===== src/rtl/expand_a_sched.sv =====
// Sequencer that walks the K x L matrix A through a shared uniform sampler:
// one seed load, then one sampler run per (i,j) with index tagging of each bundle.
module expand_a_sched #(
  parameter int K = 6,
  parameter int L = 5
) (
  input  logic        clk,
  input  logic        rst,
  input  logic        start,
  input  logic [63:0] rho_i,
  input  logic        valid_i,
  output logic        ready_i,
  output logic        smp_start,
  output logic        smp_resample,
  output logic [3:0]  smp_i,
  output logic [3:0]  smp_j,
  output logic [63:0] smp_seed,
  output logic        smp_valid_i,
  input  logic        smp_ready_i,
  input  logic        smp_valid_o,
  output logic        smp_ready_o,
  input  logic        smp_done,
  output logic        valid_o,
  input  logic        ready_o,
  output logic [3:0]  poly_i,
  output logic [3:0]  poly_j,
  output logic [7:0]  coef_idx,
  output logic        busy,
  output logic        done,
  output logic        err
);

  typedef enum logic [2:0] {
    S_IDLE   = 3'd0,
    S_LAUNCH = 3'd1,
    S_SEED   = 3'd2,
    S_RUN    = 3'd3,
    S_NEXT   = 3'd4,
    S_FIN    = 3'd5
  } state_t;

  localparam logic [3:0] I_LAST = 4'(K - 1);
  localparam logic [3:0] J_LAST = 4'(L - 1);

  state_t      state_q, state_d;
  logic [3:0]  i_q, i_d;
  logic [3:0]  j_q, j_d;
  logic [7:0]  coef_q, coef_d;
  logic [1:0]  wcnt_q, wcnt_d;
  logic        err_q, err_d;
  logic        seed_hs;
  logic        bund_hs;

  assign seed_hs = valid_i && smp_ready_i;
  assign bund_hs = smp_valid_o && ready_o;

  always_comb begin
    state_d = state_q;
    i_d     = i_q;
    j_d     = j_q;
    coef_d  = coef_q;
    wcnt_d  = wcnt_q;
    err_d   = err_q;
    case (state_q)
      S_IDLE: begin
        if (start) begin
          state_d = S_LAUNCH;
          i_d     = 4'd0;
          j_d     = 4'd0;
          coef_d  = 8'd0;
          wcnt_d  = 2'd0;
          err_d   = 1'b0;
        end
      end
      S_LAUNCH: state_d = S_SEED;
      S_SEED: begin
        if (seed_hs) begin
          wcnt_d = wcnt_q + 2'd1;
          if (wcnt_q == 2'd3) begin
            state_d = S_RUN;
          end
        end
      end
      S_RUN: begin
        if (bund_hs) begin
          coef_d = coef_q + 8'd4;
        end
        // Completion must land on the handshake of the 64th bundle (tag 252).
        if (smp_done) begin
          if ((coef_q != 8'd252) || !bund_hs) begin
            err_d = 1'b1;
          end
          if ((i_q == I_LAST) && (j_q == J_LAST)) begin
            state_d = S_FIN;
          end else begin
            state_d = S_NEXT;
            coef_d  = 8'd0;
            if (j_q == J_LAST) begin
              j_d = 4'd0;
              i_d = i_q + 4'd1;
            end else begin
              j_d = j_q + 4'd1;
            end
          end
        end
      end
      S_NEXT:  state_d = S_RUN;
      S_FIN:   state_d = S_IDLE;
      default: state_d = S_IDLE;
    endcase
  end

  always_ff @(posedge clk) begin
    if (rst) begin
      state_q <= S_IDLE;
      i_q     <= 4'd0;
      j_q     <= 4'd0;
      coef_q  <= 8'd0;
      wcnt_q  <= 2'd0;
      err_q   <= 1'b0;
    end else begin
      state_q <= state_d;
      i_q     <= i_d;
      j_q     <= j_d;
      coef_q  <= coef_d;
      wcnt_q  <= wcnt_d;
      err_q   <= err_d;
    end
  end

  // Handshakes pass through only in their own phase; pulses decode from the state flop.
  assign busy         = (state_q == S_LAUNCH) || (state_q == S_SEED) ||
                        (state_q == S_RUN)    || (state_q == S_NEXT);
  assign done         = (state_q == S_FIN);
  assign smp_start    = (state_q == S_LAUNCH);
  assign smp_resample = (state_q == S_NEXT);
  assign ready_i      = (state_q == S_SEED) && smp_ready_i;
  assign smp_valid_i  = (state_q == S_SEED) && valid_i;
  assign smp_seed     = (state_q == S_SEED) ? rho_i : 64'd0;
  assign valid_o      = (state_q == S_RUN) && smp_valid_o;
  assign smp_ready_o  = (state_q == S_RUN) && ready_o;
  assign smp_i        = i_q;
  assign smp_j        = j_q;
  assign poly_i       = i_q;
  assign poly_j       = j_q;
  assign coef_idx     = coef_q;
  assign err          = err_q;

endmodule


===== config.mk =====
export PLATFORM = asap7
export DESIGN_NAME = expand_a_sched
export DESIGN_NICKNAME = d
export VERILOG_FILES = /design/src/rtl/expand_a_sched.sv
export SDC_FILE = /design/constraint.sdc
export NUM_CORES = 1
export LEC_CHECK = 0
export BUFFER_PORTS_ARGS = -buffer_cell BUFx2_ASAP7_75t_R
export CELL_PAD_IN_SITES_DETAIL_PLACEMENT = 0
export CELL_PAD_IN_SITES_GLOBAL_PLACEMENT = 1
export CORE_MARGIN = 1
export CORE_UTILIZATION = 31
export CORNER = WC
export DETAILED_ROUTE_END_ITERATION = 7
export PLACE_DENSITY = 0.93
export SKIP_LAST_GASP = 1
export SLEW_MARGIN = 20
export SYNTH_ARGS = -nofsm -noshare
export SYNTH_HDL_FRONTEND = slang
export SYNTH_SLANG_ARGS = --single-unit

===== constraint.sdc =====
# times in ps, capacitances in fF
create_clock -name clk -period 1200 [get_ports clk]
set_input_delay 180 -clock clk [delete_from_list [all_inputs] [get_ports clk]]
set_output_delay 180 -clock clk [all_outputs]
set_load 1 [all_outputs]

==> metrics.md, run 1 <==
| Metric | Value |
|---|---|
| Fmax | `1290 MHz` |
| Post-CTS setup buffer count | `0` |
| Seq/Total Area, Yosys | `21.1%` |
| Final hold vios | `0` |
| Post-synth cell types | `35` |
| Setup TNS | `0 ps` |
| Synth warnings | `1` |
| Total inserted antenna cells | `0` |
| DIE AREA | `131 um^2` |
| Tmin final | `774 ps` |
| Synth area leader | `AND3x1` |
| Cell Pwr Density | `2060 nW/um^2` |
| Post-route clock period utilization | `64.5%` |
| Leak | `570 nW` |
| PnR Total Power | `0.0000815 W` |
| Worst Max-Slew Pin Slew | `195 ps` |
| Worst R2R Path Depth | `4` |
| XOR/XNOR Fraction of Synth Area | `1.16%` |
| Yosys reg bits | `20` |
| NetSw | `0.0000366 W` |
| Port buffer count | `166` |
| # rows | `34` |
| CTS Buf Count | `3` |
| CP Capture Point | `smp_seed[5]` |
| CTS root buf | `BUFx2` |
| Sw frac | `44.9%` |
| Share of total power in combinational logic | `66.5%` |
| Ports | `169` |
| Sequential cell area | `5.83 um^2` |
| Predominant post-synthesis flop cell | `DFFHQNx1` |
| Nets@finish | `469` |
| Core Area | `86.3 um^2` |
| Outcome | `completed` |
| First-pass DRT Iterations | `3` |
| Clock power share | `8.4%` |
| Largest net degree at the start of global routing | `37` |
| Crit Path Max Fanout | `36` |
| Vias | `2981` |
| Count leader, synth | `AND3x1` |
| R2R Path Start | `state_q[2]` |
| Post-CTS Hold Buffers | `0` |
| Filler cell count in the final layout | `457` |
| Reg clk slew, reported paths | `55 ps` |
| Chip Width | `11.5 um` |
| Commonest cells post-synth | `AND3x1 (71), BUFx2 (29), INVx1 (24), DFFHQNx1 (20), AND4x1 (12)` |
| Global-route wire length before repair | `1360 um` |
| Area Overhead vs Synth | `43.1%` |
| P_int | `0.0000444 W` |
| Clock sink count | `20` |
| WL final | `889 um` |
| Max Cap Viol | `0` |
| Drt drc | `0` |
| Dpl hpwl | `718 um` |
| Post-CTS sizing | `0` |
| GR Overflow Total | `0` |
| Htree depth | `1` |
| Crit path DAT | `594 ps` |
| Hold WC Path Type | `flop to flop` |
| Reg2reg setup slack | `729 ps` |
| Setup crit end kind | `primary output` |
| Yosys top cell area share | `22.4%` |
| Worst clock skew | `5.51 ps` |
| Post-synthesis cell count | `256` |
| Via/cell ratio | `6.44` |
| R2R Path End | `state_q[1]` |
| Max-slew violation count | `0` |
| Critical Path Source | `state_q[1]` |
| Final core occ | `45.9%` |
| Starting Density | `32.1%` |
| Unrepaired setup endpoints after global routing | `false` |
| Later-pin clock latency in the skew report | `69 ps` |
| Peak supply drop | `0.606 mV` |
| Reg power frac | `25.1%` |
| Vias in the first global route | `2677` |
| CTS tree | `done` |
| Area of the multi-input gates | `18.2 um^2` |
| Largest family of logic cells by synthesized area | `simple AND/OR/NAND/NOR gates` |
| Gr usage total | `7.71%` |
| Endpoints failing setup | `0` |
| Bufs on Longest Clock Path | `2` |
| Drt wl/cell | `1.92 um` |
| Share of cells above drive strength 1 | `51.9%` |
| ANT nets after route | `0` |
| Rel. slew slack | `39.2%` |
| Synthesized area | `27.7 um^2` |
| Area contributors post-synth | `AND3x1 (22%), DFFHQNx1 (21%), BUFx2 (7.6%)` |
| Syn Area/Cell | `0.108 um^2` |
| Die Y | `11.5 um` |
| Critical Path RT | `1020 ps` |
| Compound-cell area share of the yosys netlist | `18.9%` |
| Starting DRT DRC Count | `84` |
| Adder and majority cell fraction of the synthesized area | `0%` |
| Simple-Gate Fraction of Synth Area | `45.6%` |
| Ys async rst share | `0%` |
| CP Class | `flop to primary output` |
| CP Launch Type | `flop` |
| Routability cong. | `0.555` |
==> routing by layer <==
| metal | wire length, um | GRT usage [%] | up-vias |
|---|---|---|---|
| M7 | 0 | 0 | - |
| M6 | 0 | 0 | 0 |
| M5 | 37 | 2.36 | 0 |
| M4 | 156 | 3.70 | 51 |
| M3 | 357 | 12.7 | 252 |
| M2 | 338 | 19.3 | 1490 |
| M1 | - | - | 1188 |
==> cell families (layout without fill, tap and decap cells) <==
| group | after synthesis | in the layout |
|---|---|---|
| buffers and inverters | 57 | 195 |
| flip-flops | 20 | 20 |
| XOR/XNOR | 2 | 2 |
| AND/OR/NAND/NOR | 138 | 138 |
| AO/OA/AOI/OAI | 38 | 38 |
| other | 1 | 2 |
==> power by group through the flow <==
| stage | Sequential, W | Clock (W) | Combinational [W] |
|---|---|---|---|
| after detailed placement | 0.0000211 | 0 | 0.0000544 |
| after global placement | 0.0000211 | 0 | 0.0000538 |
| after CTS | 0.0000204 | 0.00000673 | 0.0000544 |
| final | 0.0000204 | 0.00000687 | 0.0000542 |
| after global routing | 0.0000206 | 0.00000727 | 0.0000573 |
| after floorplan | 0.0000189 | 0 | 0.0000424 |
==> layout by cell type, fill, tap and decap left out, types with 6 or more instances in the layout <==
| cell | count |
|---|---|
| AND3x1 | 71 |
| BUFx2 | 171 |
| NAND2x1 | 8 |
| OR3x1 | 9 |
| OR2x2 | 11 |
| NOR2x1 | 6 |
| INVx1 | 23 |
| OAI21x1 | 6 |
| AO21x1 | 7 |
| DFFHQNx1 | 20 |
| AND2x2 | 7 |
| AND4x1 | 12 |
==> final cells by class <==
type / count / area share (%)
Multi-Input combinational cell: 178 / 45.9
Timing Repair Buffer: 168 / 30.9
Sequential cell: 20 / 14.7
Tap cell: 68 / 5.01
Inverter: 24 / 2.69
Clock buffer: 3 / 0.552
Tie cell: 2 / 0.221
==> per-stage QoR <==
stage / worst slack, ps / hold WS, ps / instances / instance area, um^2
finish: 426 / 101 / 463 / 39.6
global route: 404 / 105 / 463 / 39.6
CTS: 434 / 102 / 463 / 39.6
detailed placement: 522 / 101 / 460 / 39.4
global placement: 529 / 102 / 460 / 39.4
floorplan: 678 / 101 / 257 / 27.7
==> critical path, stage by stage, from the launching register on <==
cell and delay (ps):
DFFHQNx1 155, INVx2 128, BUFx2 130, AND3x1 67, BUFx2 30
==> state kept, by name (all words and copies together) (netlist names) <==
name and count:
poly_i 4, poly_j 4, wcnt_q 2, err 1, state_q 3, coef_idx 6
==> worst min path at each step <==
stage / from / endpoint / cells after the start
floorplan: coef_idx[5] / coef_idx[5] / 2
global placement: err / err / 2
detailed placement: err / err / 2
CTS: err / err / 2
global route: err / err / 2
finish: err / err / 2
Note: power is estimated with default switching activity, not from simulation.
==> inputs of run 2 (changes only) <==
CORE_UTILIZATION = 29   (was 31)
PLACE_DENSITY = 0.88   (was 0.93)
clock period = 785 ps   (was 1200 ps; I/O delays follow)
==> run 2 against run 1 <==
- cell area up 0.40%
- combinational power increased by 54%
- final cell count rose by 0.65%
- non-clock buffer count up 1
==> metrics.md, run 2 (same netlist as run 1, synthesis figures left out) <==
| Metric | Value |
|---|---|
| Outcome | `completed (unchanged)` |
| M3 Routed Length | `341 um (was 357 um)` |
| Cell Pwr Density | `3140 nW/um^2 (was 2060 nW/um^2)` |
| Post-CTS setup buffer count | `0 (unchanged)` |
| Commonest non-fill, non-tap cell in the layout | `BUFx2 (unchanged)` |
| # rows | `35 (was 34)` |
| Post-CTS Hold Buffers | `0 (unchanged)` |
| Bufs on Longest Clock Path | `2 (unchanged)` |
| Ports | `169 (unchanged)` |
| CTS tree | `done (unchanged)` |
| Hold Worst Slack | `77.3 ps (was 101 ps)` |
| Rel. slew slack | `24.1% (was 39.2%)` |
| Reg clk slew, reported paths | `54 ps (was 55 ps)` |
| Hold Crit Start | `rst (was err)` |
| CTS Buf Count | `3 (unchanged)` |
| Area Overhead vs Synth | `43.7% (was 43.1%)` |
| M4 wire len | `160 um (was 156 um)` |
| Setup TNS | `0 ps (unchanged)` |
| Gr usage total | `7.10% (was 7.71%)` |
| Hold WC Path Type | `input port to flop (was flop to flop)` |
| Via/cell ratio | `6.27 (was 6.44)` |
| Starting Density | `30.1% (was 32.1%)` |
| Later-pin clock latency in the skew report | `71 ps (was 69 ps)` |
| Die Y | `11.8 um (was 11.5 um)` |
| ANT nets after route | `0 (unchanged)` |
| Max-slew violation count | `0 (unchanged)` |
| Post-route clock period utilization | `82.0%` |
| Drt wl/cell | `1.85 um (was 1.92 um)` |
| Final hold vios | `0 (unchanged)` |
| CP Class | `flop to primary output (unchanged)` |
| Chip Width | `11.8 um (was 11.5 um)` |
| Core Area | `91.9 um^2 (was 86.3 um^2)` |
| Most frequent cells in the layout | `BUFx2 (170), AND3x1 (71), INVx1 (23), DFFHQNx1 (20), AND4x1 (12) (was BUFx2 (171), AND3x1 (71), INVx1 (23), DFFHQNx1 (20), AND4x1 (12))` |
| Endpoints failing setup | `0 (unchanged)` |
| Vias in the first global route | `2702 (was 2677)` |
| Peak supply drop | `1.07 mV (was 0.606 mV)` |
| Largest register FFs | `6 (unchanged)` |
| Crit path DAT | `526 ps (was 594 ps)` |
| Global-route wire length before repair | `1320 um (was 1360 um)` |
| Share of cells above drive strength 1 | `52.0% (was 51.9%)` |
| Crit Path Max Fanout | `42 (was 36)` |
| Unrepaired setup endpoints after global routing | `false (unchanged)` |
| GR Overflow Total | `0 (unchanged)` |
| R2R Path Start | `state_q[0] (was state_q[2])` |
| Vias | `2921 (was 2981)` |
| Total inserted antenna cells | `0 (unchanged)` |
| WHS Endpoint | `wcnt_q[0] (was err)` |
| Nets@finish | `470 (was 469)` |
| Htree depth | `1 (unchanged)` |
| Worst clock skew | `6.22 ps (was 5.51 ps)` |
| CTS root buf | `BUFx2 (unchanged)` |
| Fmax | `1550 MHz` |
| Drt drc | `0 (unchanged)` |
| DIE AREA | `139 um^2 (was 131 um^2)` |
| Port buffer count | `166 (unchanged)` |
| R2R Path End | `state_q[1] (unchanged)` |
| Reg2reg setup slack | `319 ps (was 729 ps)` |
| Routability cong. | `0.555 (about the same)` |
| Worst hold stages | `2 (unchanged)` |
| Max Cap Viol | `0 (unchanged)` |
| WL final | `864 um (was 889 um)` |
| Starting DRT DRC Count | `100 (was 84)` |
| Worst Max-Slew Pin Slew | `243 ps (was 195 ps)` |
| CP Launch Type | `flop (unchanged)` |
| First-pass DRT Iterations | `3 (unchanged)` |
| Tmin final | `644 ps` |
| Worst R2R Path Depth | `4 (unchanged)` |
| Post-CTS sizing | `0 (unchanged)` |
| Dpl hpwl | `701 um (was 718 um)` |
| Leak | `573 nW (was 570 nW)` |
| Critical Path RT | `667 ps (was 1020 ps)` |
| DP Area | `39.6 um^2 (was 39.4 um^2)` |
| Clock sink count | `20 (unchanged)` |
| Sum of routed wire segments on M2 | `309 um (was 338 um)` |
| Largest net degree at the start of global routing | `70 (was 37)` |
| Setup crit end kind | `primary output (unchanged)` |
| Final instance area | `39.8 um^2 (was 39.6 um^2)` |
==> run 2: cell count changes in the layout (fill, tap and decap cells not counted), sizes merged <==
cell,delta
BUF,+1
==> run 2: cell type report <==
type,instances,area (um^2)
clock buffers,3,0.219
fillers,473,52.1
inverters,24,1.06
multi-input cells,178,18.2
flip-flops and latches,20,5.83
well taps,70,2.04
tie cells,2,0.0875
repair buffers,169,12.3
==> run 2: stage by stage <==
| step | util, % | total power (W) | setup slack (ps) | cells |
|---|---|---|---|---|
| finish | 43.3 | 0.000125 | 141 | 466 |
| CTS | 43.3 | 0.000126 | 139 | 466 |
| detailed placement | 43.1 | 0.000116 | 227 | 463 |
| global route | 43.3 | 0.000131 | 118 | 466 |
| global placement | 43.1 | 0.000115 | 236 | 463 |
| floorplan | - | 0.0000935 | 325 | 257 |
==> run 2: layer usage <==
metal	GRT usage, %	up-vias	part of all wire [%]
M5	2.84	0	6.1
M1	-	1190	-
M3	12.5	243	39
M7	0	-	0
M2	16.2	1426	36
M6	0	0	0
M4	3.42	62	19
==> run 2: worst max path at each step <==
stage | start | end | slack, ps | cells past startpoint
4_1_cts | state_q[0] | smp_seed[51] | 139 | 4
6_report | state_q[0] | smp_seed[51] | 141 | 4
2_1_floorplan | state_q[1] | smp_seed[33] | 325 | 5
3_5_place_dp | state_q[0] | smp_seed[51] | 227 | 4
3_3_place_gp | state_q[0] | smp_seed[61] | 236 | 4
5_1_grt | state_q[2] | smp_seed[51] | 118 | 5
==> run 2: report_power, final <==
| part | leakage, nW | switching [W] | internal (W) | total [W] |
|---|---|---|---|---|
| Clock | 2.83 | 0.00000734 | 0.00000310 | 0.0000104 |
| Combinational | 520 | 0.0000438 | 0.0000391 | 0.0000834 |
| Sequential | 50.9 | 0.00000456 | 0.0000264 | 0.0000311 |
==> run 2: worst max-delay path, stage by stage (launching register included) <==
cell      delay [ps]
DFFHQNx1         141
AND2x2           130
BUFx3             96
AND3x1            49
BUFx2             32
==> inputs of run 3 (changes only) <==
clock period = 630 ps   (was 785 ps; I/O delays follow)
==> run 3 against run 2 <==
- first-iteration DRC count is 53% lower
- combinational power is 29% higher
- worst hold slack worse by 27 ps
- sequential share of layout area is 0.11 points lower
- critical path depth stayed put
- clock power is 36% higher
- count of clock-buffer cells in the layout stayed put
- sequential power is 12% higher
- wire length is 0.81% lower
- critical path type unchanged
- worst setup slack worse by 20 ps
- cell area is 0.77% higher
==> metrics.md, run 3 (same netlist as run 1, synthesis figures left out) <==
| Metric | Value |
|---|---|
| Outcome | `completed (unchanged)` |
| Tmin final | `509 ps` |
| Leak | `580 nW (was 573 nW)` |
| Worst Max-Slew Pin Slew | `174 ps (was 243 ps)` |
| Area Overhead vs Synth | `44.8% (was 43.7%)` |
| Nets@finish | `472 (was 470)` |
| Sw frac | `44.6% (about the same)` |
| CP Class | `flop to primary output (unchanged)` |
| Bufs on Longest Clock Path | `2 (unchanged)` |
| ANT nets after route | `0 (unchanged)` |
| Routability cong. | `0.554 (was 0.555)` |
| Via/cell ratio | `6.32 (was 6.27)` |
| Worst hold stages | `2 (unchanged)` |
| CTS tree | `done (unchanged)` |
| Dpl hpwl | `707 um (was 701 um)` |
| Reg power frac | `22.2% (was 24.9%)` |
| WL final | `857 um (was 864 um)` |
| Filler cell count in the final layout | `479 (was 473)` |
| Gr usage total | `6.88% (was 7.10%)` |
| Critical Path RT | `536 ps (was 667 ps)` |
| M3 Routed Length | `324 um (was 341 um)` |
| NetSw | `0.0000701 W (was 0.0000557 W)` |
| Most frequent cells in the layout | `BUFx2 (172), AND3x1 (71), INVx1 (23), DFFHQNx1 (20), AND4x1 (12) (was BUFx2 (170), AND3x1 (71), INVx1 (23), DFFHQNx1 (20), AND4x1 (12))` |
| # rows | `35 (unchanged)` |
| R2R Path End | `coef_idx[4] (was state_q[1])` |
| Reg clk slew, reported paths | `58 ps (was 54 ps)` |
| Global-route wire length before repair | `1280 um (was 1320 um)` |
| Hold Crit Start | `rst (unchanged)` |
| Rel. slew slack | `45.6% (was 24.1%)` |
| First-pass DRT Iterations | `4 (was 3)` |
| Finished Layout Cells | `469 (was 466)` |
| CP Launch Type | `flop (unchanged)` |
| P_int | `0.0000865 W (was 0.0000687 W)` |
| Hold WC Path Type | `input port to flop (unchanged)` |
| GR Overflow Total | `0 (unchanged)` |
| Final hold vios | `0 (unchanged)` |
| Post-CTS sizing | `0 (unchanged)` |
| Post-CTS Hold Buffers | `0 (unchanged)` |
| Cell Pwr Density | `3920 nW/um^2 (was 3140 nW/um^2)` |
| R2R Path Start | `state_q[1] (was state_q[0])` |
| Vias | `2964 (was 2921)` |
| Endpoints failing setup | `0 (unchanged)` |
| WHS Endpoint | `wcnt_q[0] (unchanged)` |
| Die Y | `11.8 um (unchanged)` |
| Later-pin clock latency in the skew report | `71 ps (about the same)` |
| Sum of routed wire segments on M2 | `315 um (was 309 um)` |
| Share of cells above drive strength 1 | `52.4% (was 52.0%)` |
| Chip Width | `11.8 um (unchanged)` |
| Port buffer count | `166 (unchanged)` |
| DIE AREA | `139 um^2 (unchanged)` |
| Crit Path Max Fanout | `53 (was 42)` |
| Drt drc | `0 (unchanged)` |
| Post-route clock period utilization | `80.7%` |
| M4 wire len | `153 um (was 160 um)` |
| Max layer used | `M5 (unchanged)` |
| Post-CTS setup buffer count | `0 (unchanged)` |
| Worst clock skew | `6.45 ps (was 6.22 ps)` |
| Largest register FFs | `6 (unchanged)` |
| Ports | `169 (unchanged)` |
| Worst R2R Path Depth | `5 (was 4)` |
| Max-slew violation count | `0 (unchanged)` |
| CTS Buf Count | `3 (unchanged)` |
| Setup TNS | `0 ps (unchanged)` |
| CTS root buf | `BUFx2 (unchanged)` |
| Crit path DAT | `414 ps (was 526 ps)` |
| Starting Density | `30.1% (unchanged)` |
| Core Area | `91.9 um^2 (unchanged)` |
| Fmax | `1970 MHz` |
| Commonest non-fill, non-tap cell in the layout | `BUFx2 (unchanged)` |
| Starting DRT DRC Count | `47 (was 100)` |
| Peak supply drop | `1.43 mV (was 1.07 mV)` |
| Inst Count DP | `465 (was 463)` |
| Htree depth | `1 (unchanged)` |
| Reg2reg setup slack | `198 ps (was 319 ps)` |
| Share of total power in combinational logic | `68.8% (was 66.8%)` |
| Setup crit end kind | `primary output (unchanged)` |
| Total inserted antenna cells | `0 (unchanged)` |
| Largest net degree at the start of global routing | `54 (was 70)` |
| Drt wl/cell | `1.83 um (was 1.85 um)` |
| Vias in the first global route | `2698 (was 2702)` |
| Max Cap Viol | `0 (unchanged)` |
| Unrepaired setup endpoints after global routing | `false (unchanged)` |
| Clock sink count | `20 (unchanged)` |
| Clock power share | `9.0% (was 8.4%)` |
run 3: critical path, cell delays in order (launching register included):
cell	delay, ps
DFFHQNx1	97
INVx2	55
BUFx5	94
AND3x1	58
BUFx2	30
run 3: layout make-up:
type / instances / area [um^2] / share of cell area, %
clock inverter: 1 / 0.0729 / 0.182
timing repair buffer: 171 / 12.6 / 31.4
sequential: 20 / 5.83 / 14.6
clock buffer: 3 / 0.219 / 0.546
tap: 70 / 2.04 / 5.09
tie: 2 / 0.0875 / 0.218
inverter: 24 / 1.06 / 2.66
multi-input combinational: 178 / 18.2 / 45.4
run 3: power groups by stage:
stage / registers [W] / logic, W / clock network [W]
after CTS: 0.0000349 / 0.000109 / 0.0000142
after global placement: 0.0000362 / 0.000108 / 0
after global routing: 0.0000351 / 0.000114 / 0.0000154
final: 0.0000349 / 0.000108 / 0.0000141
after floorplan: 0.0000359 / 0.0000805 / 0
after detailed placement: 0.0000362 / 0.000109 / 0
run 3: routing by layer:
layer | track usage (%) | vias up
M7 | 0 | -
M6 | 0 | 0
M5 | 3.45 | 0
M4 | 2.72 | 62
M3 | 11.5 | 262
M2 | 16.3 | 1445
M1 | - | 1195
run 3: how the worst max path moves through the flow:
stage / endpoint / cells after the start / from
2_1_floorplan: smp_seed[33] / 5 / state_q[1]
3_3_place_gp: coef_idx[3] / 5 / state_q[1]
3_5_place_dp: coef_idx[4] / 5 / state_q[1]
4_1_cts: smp_seed[6] / 4 / state_q[1]
5_1_grt: smp_seed[6] / 4 / state_q[1]
6_report: smp_seed[6] / 4 / state_q[1]
run 3: metrics by stage:
| stage | power, W | hold slack [ps] | setup slack (ps) | utilization (%) | instance area (um^2) |
|---|---|---|---|---|---|
| 2_1_floorplan | 0.000116 | 97.4 | 193 | - | 27.7 |
| 3_3_place_gp | 0.000144 | 101 | 213 | 43.3 | 39.8 |
| 3_5_place_dp | 0.000145 | 103 | 208 | 43.3 | 39.8 |
| 4_1_cts | 0.000158 | 49.2 | 121 | 43.6 | 40.1 |
| 5_1_grt | 0.000165 | 46.9 | 97.4 | 43.6 | 40.1 |
| 6_report | 0.000157 | 49.9 | 121 | 43.6 | 40.1 |
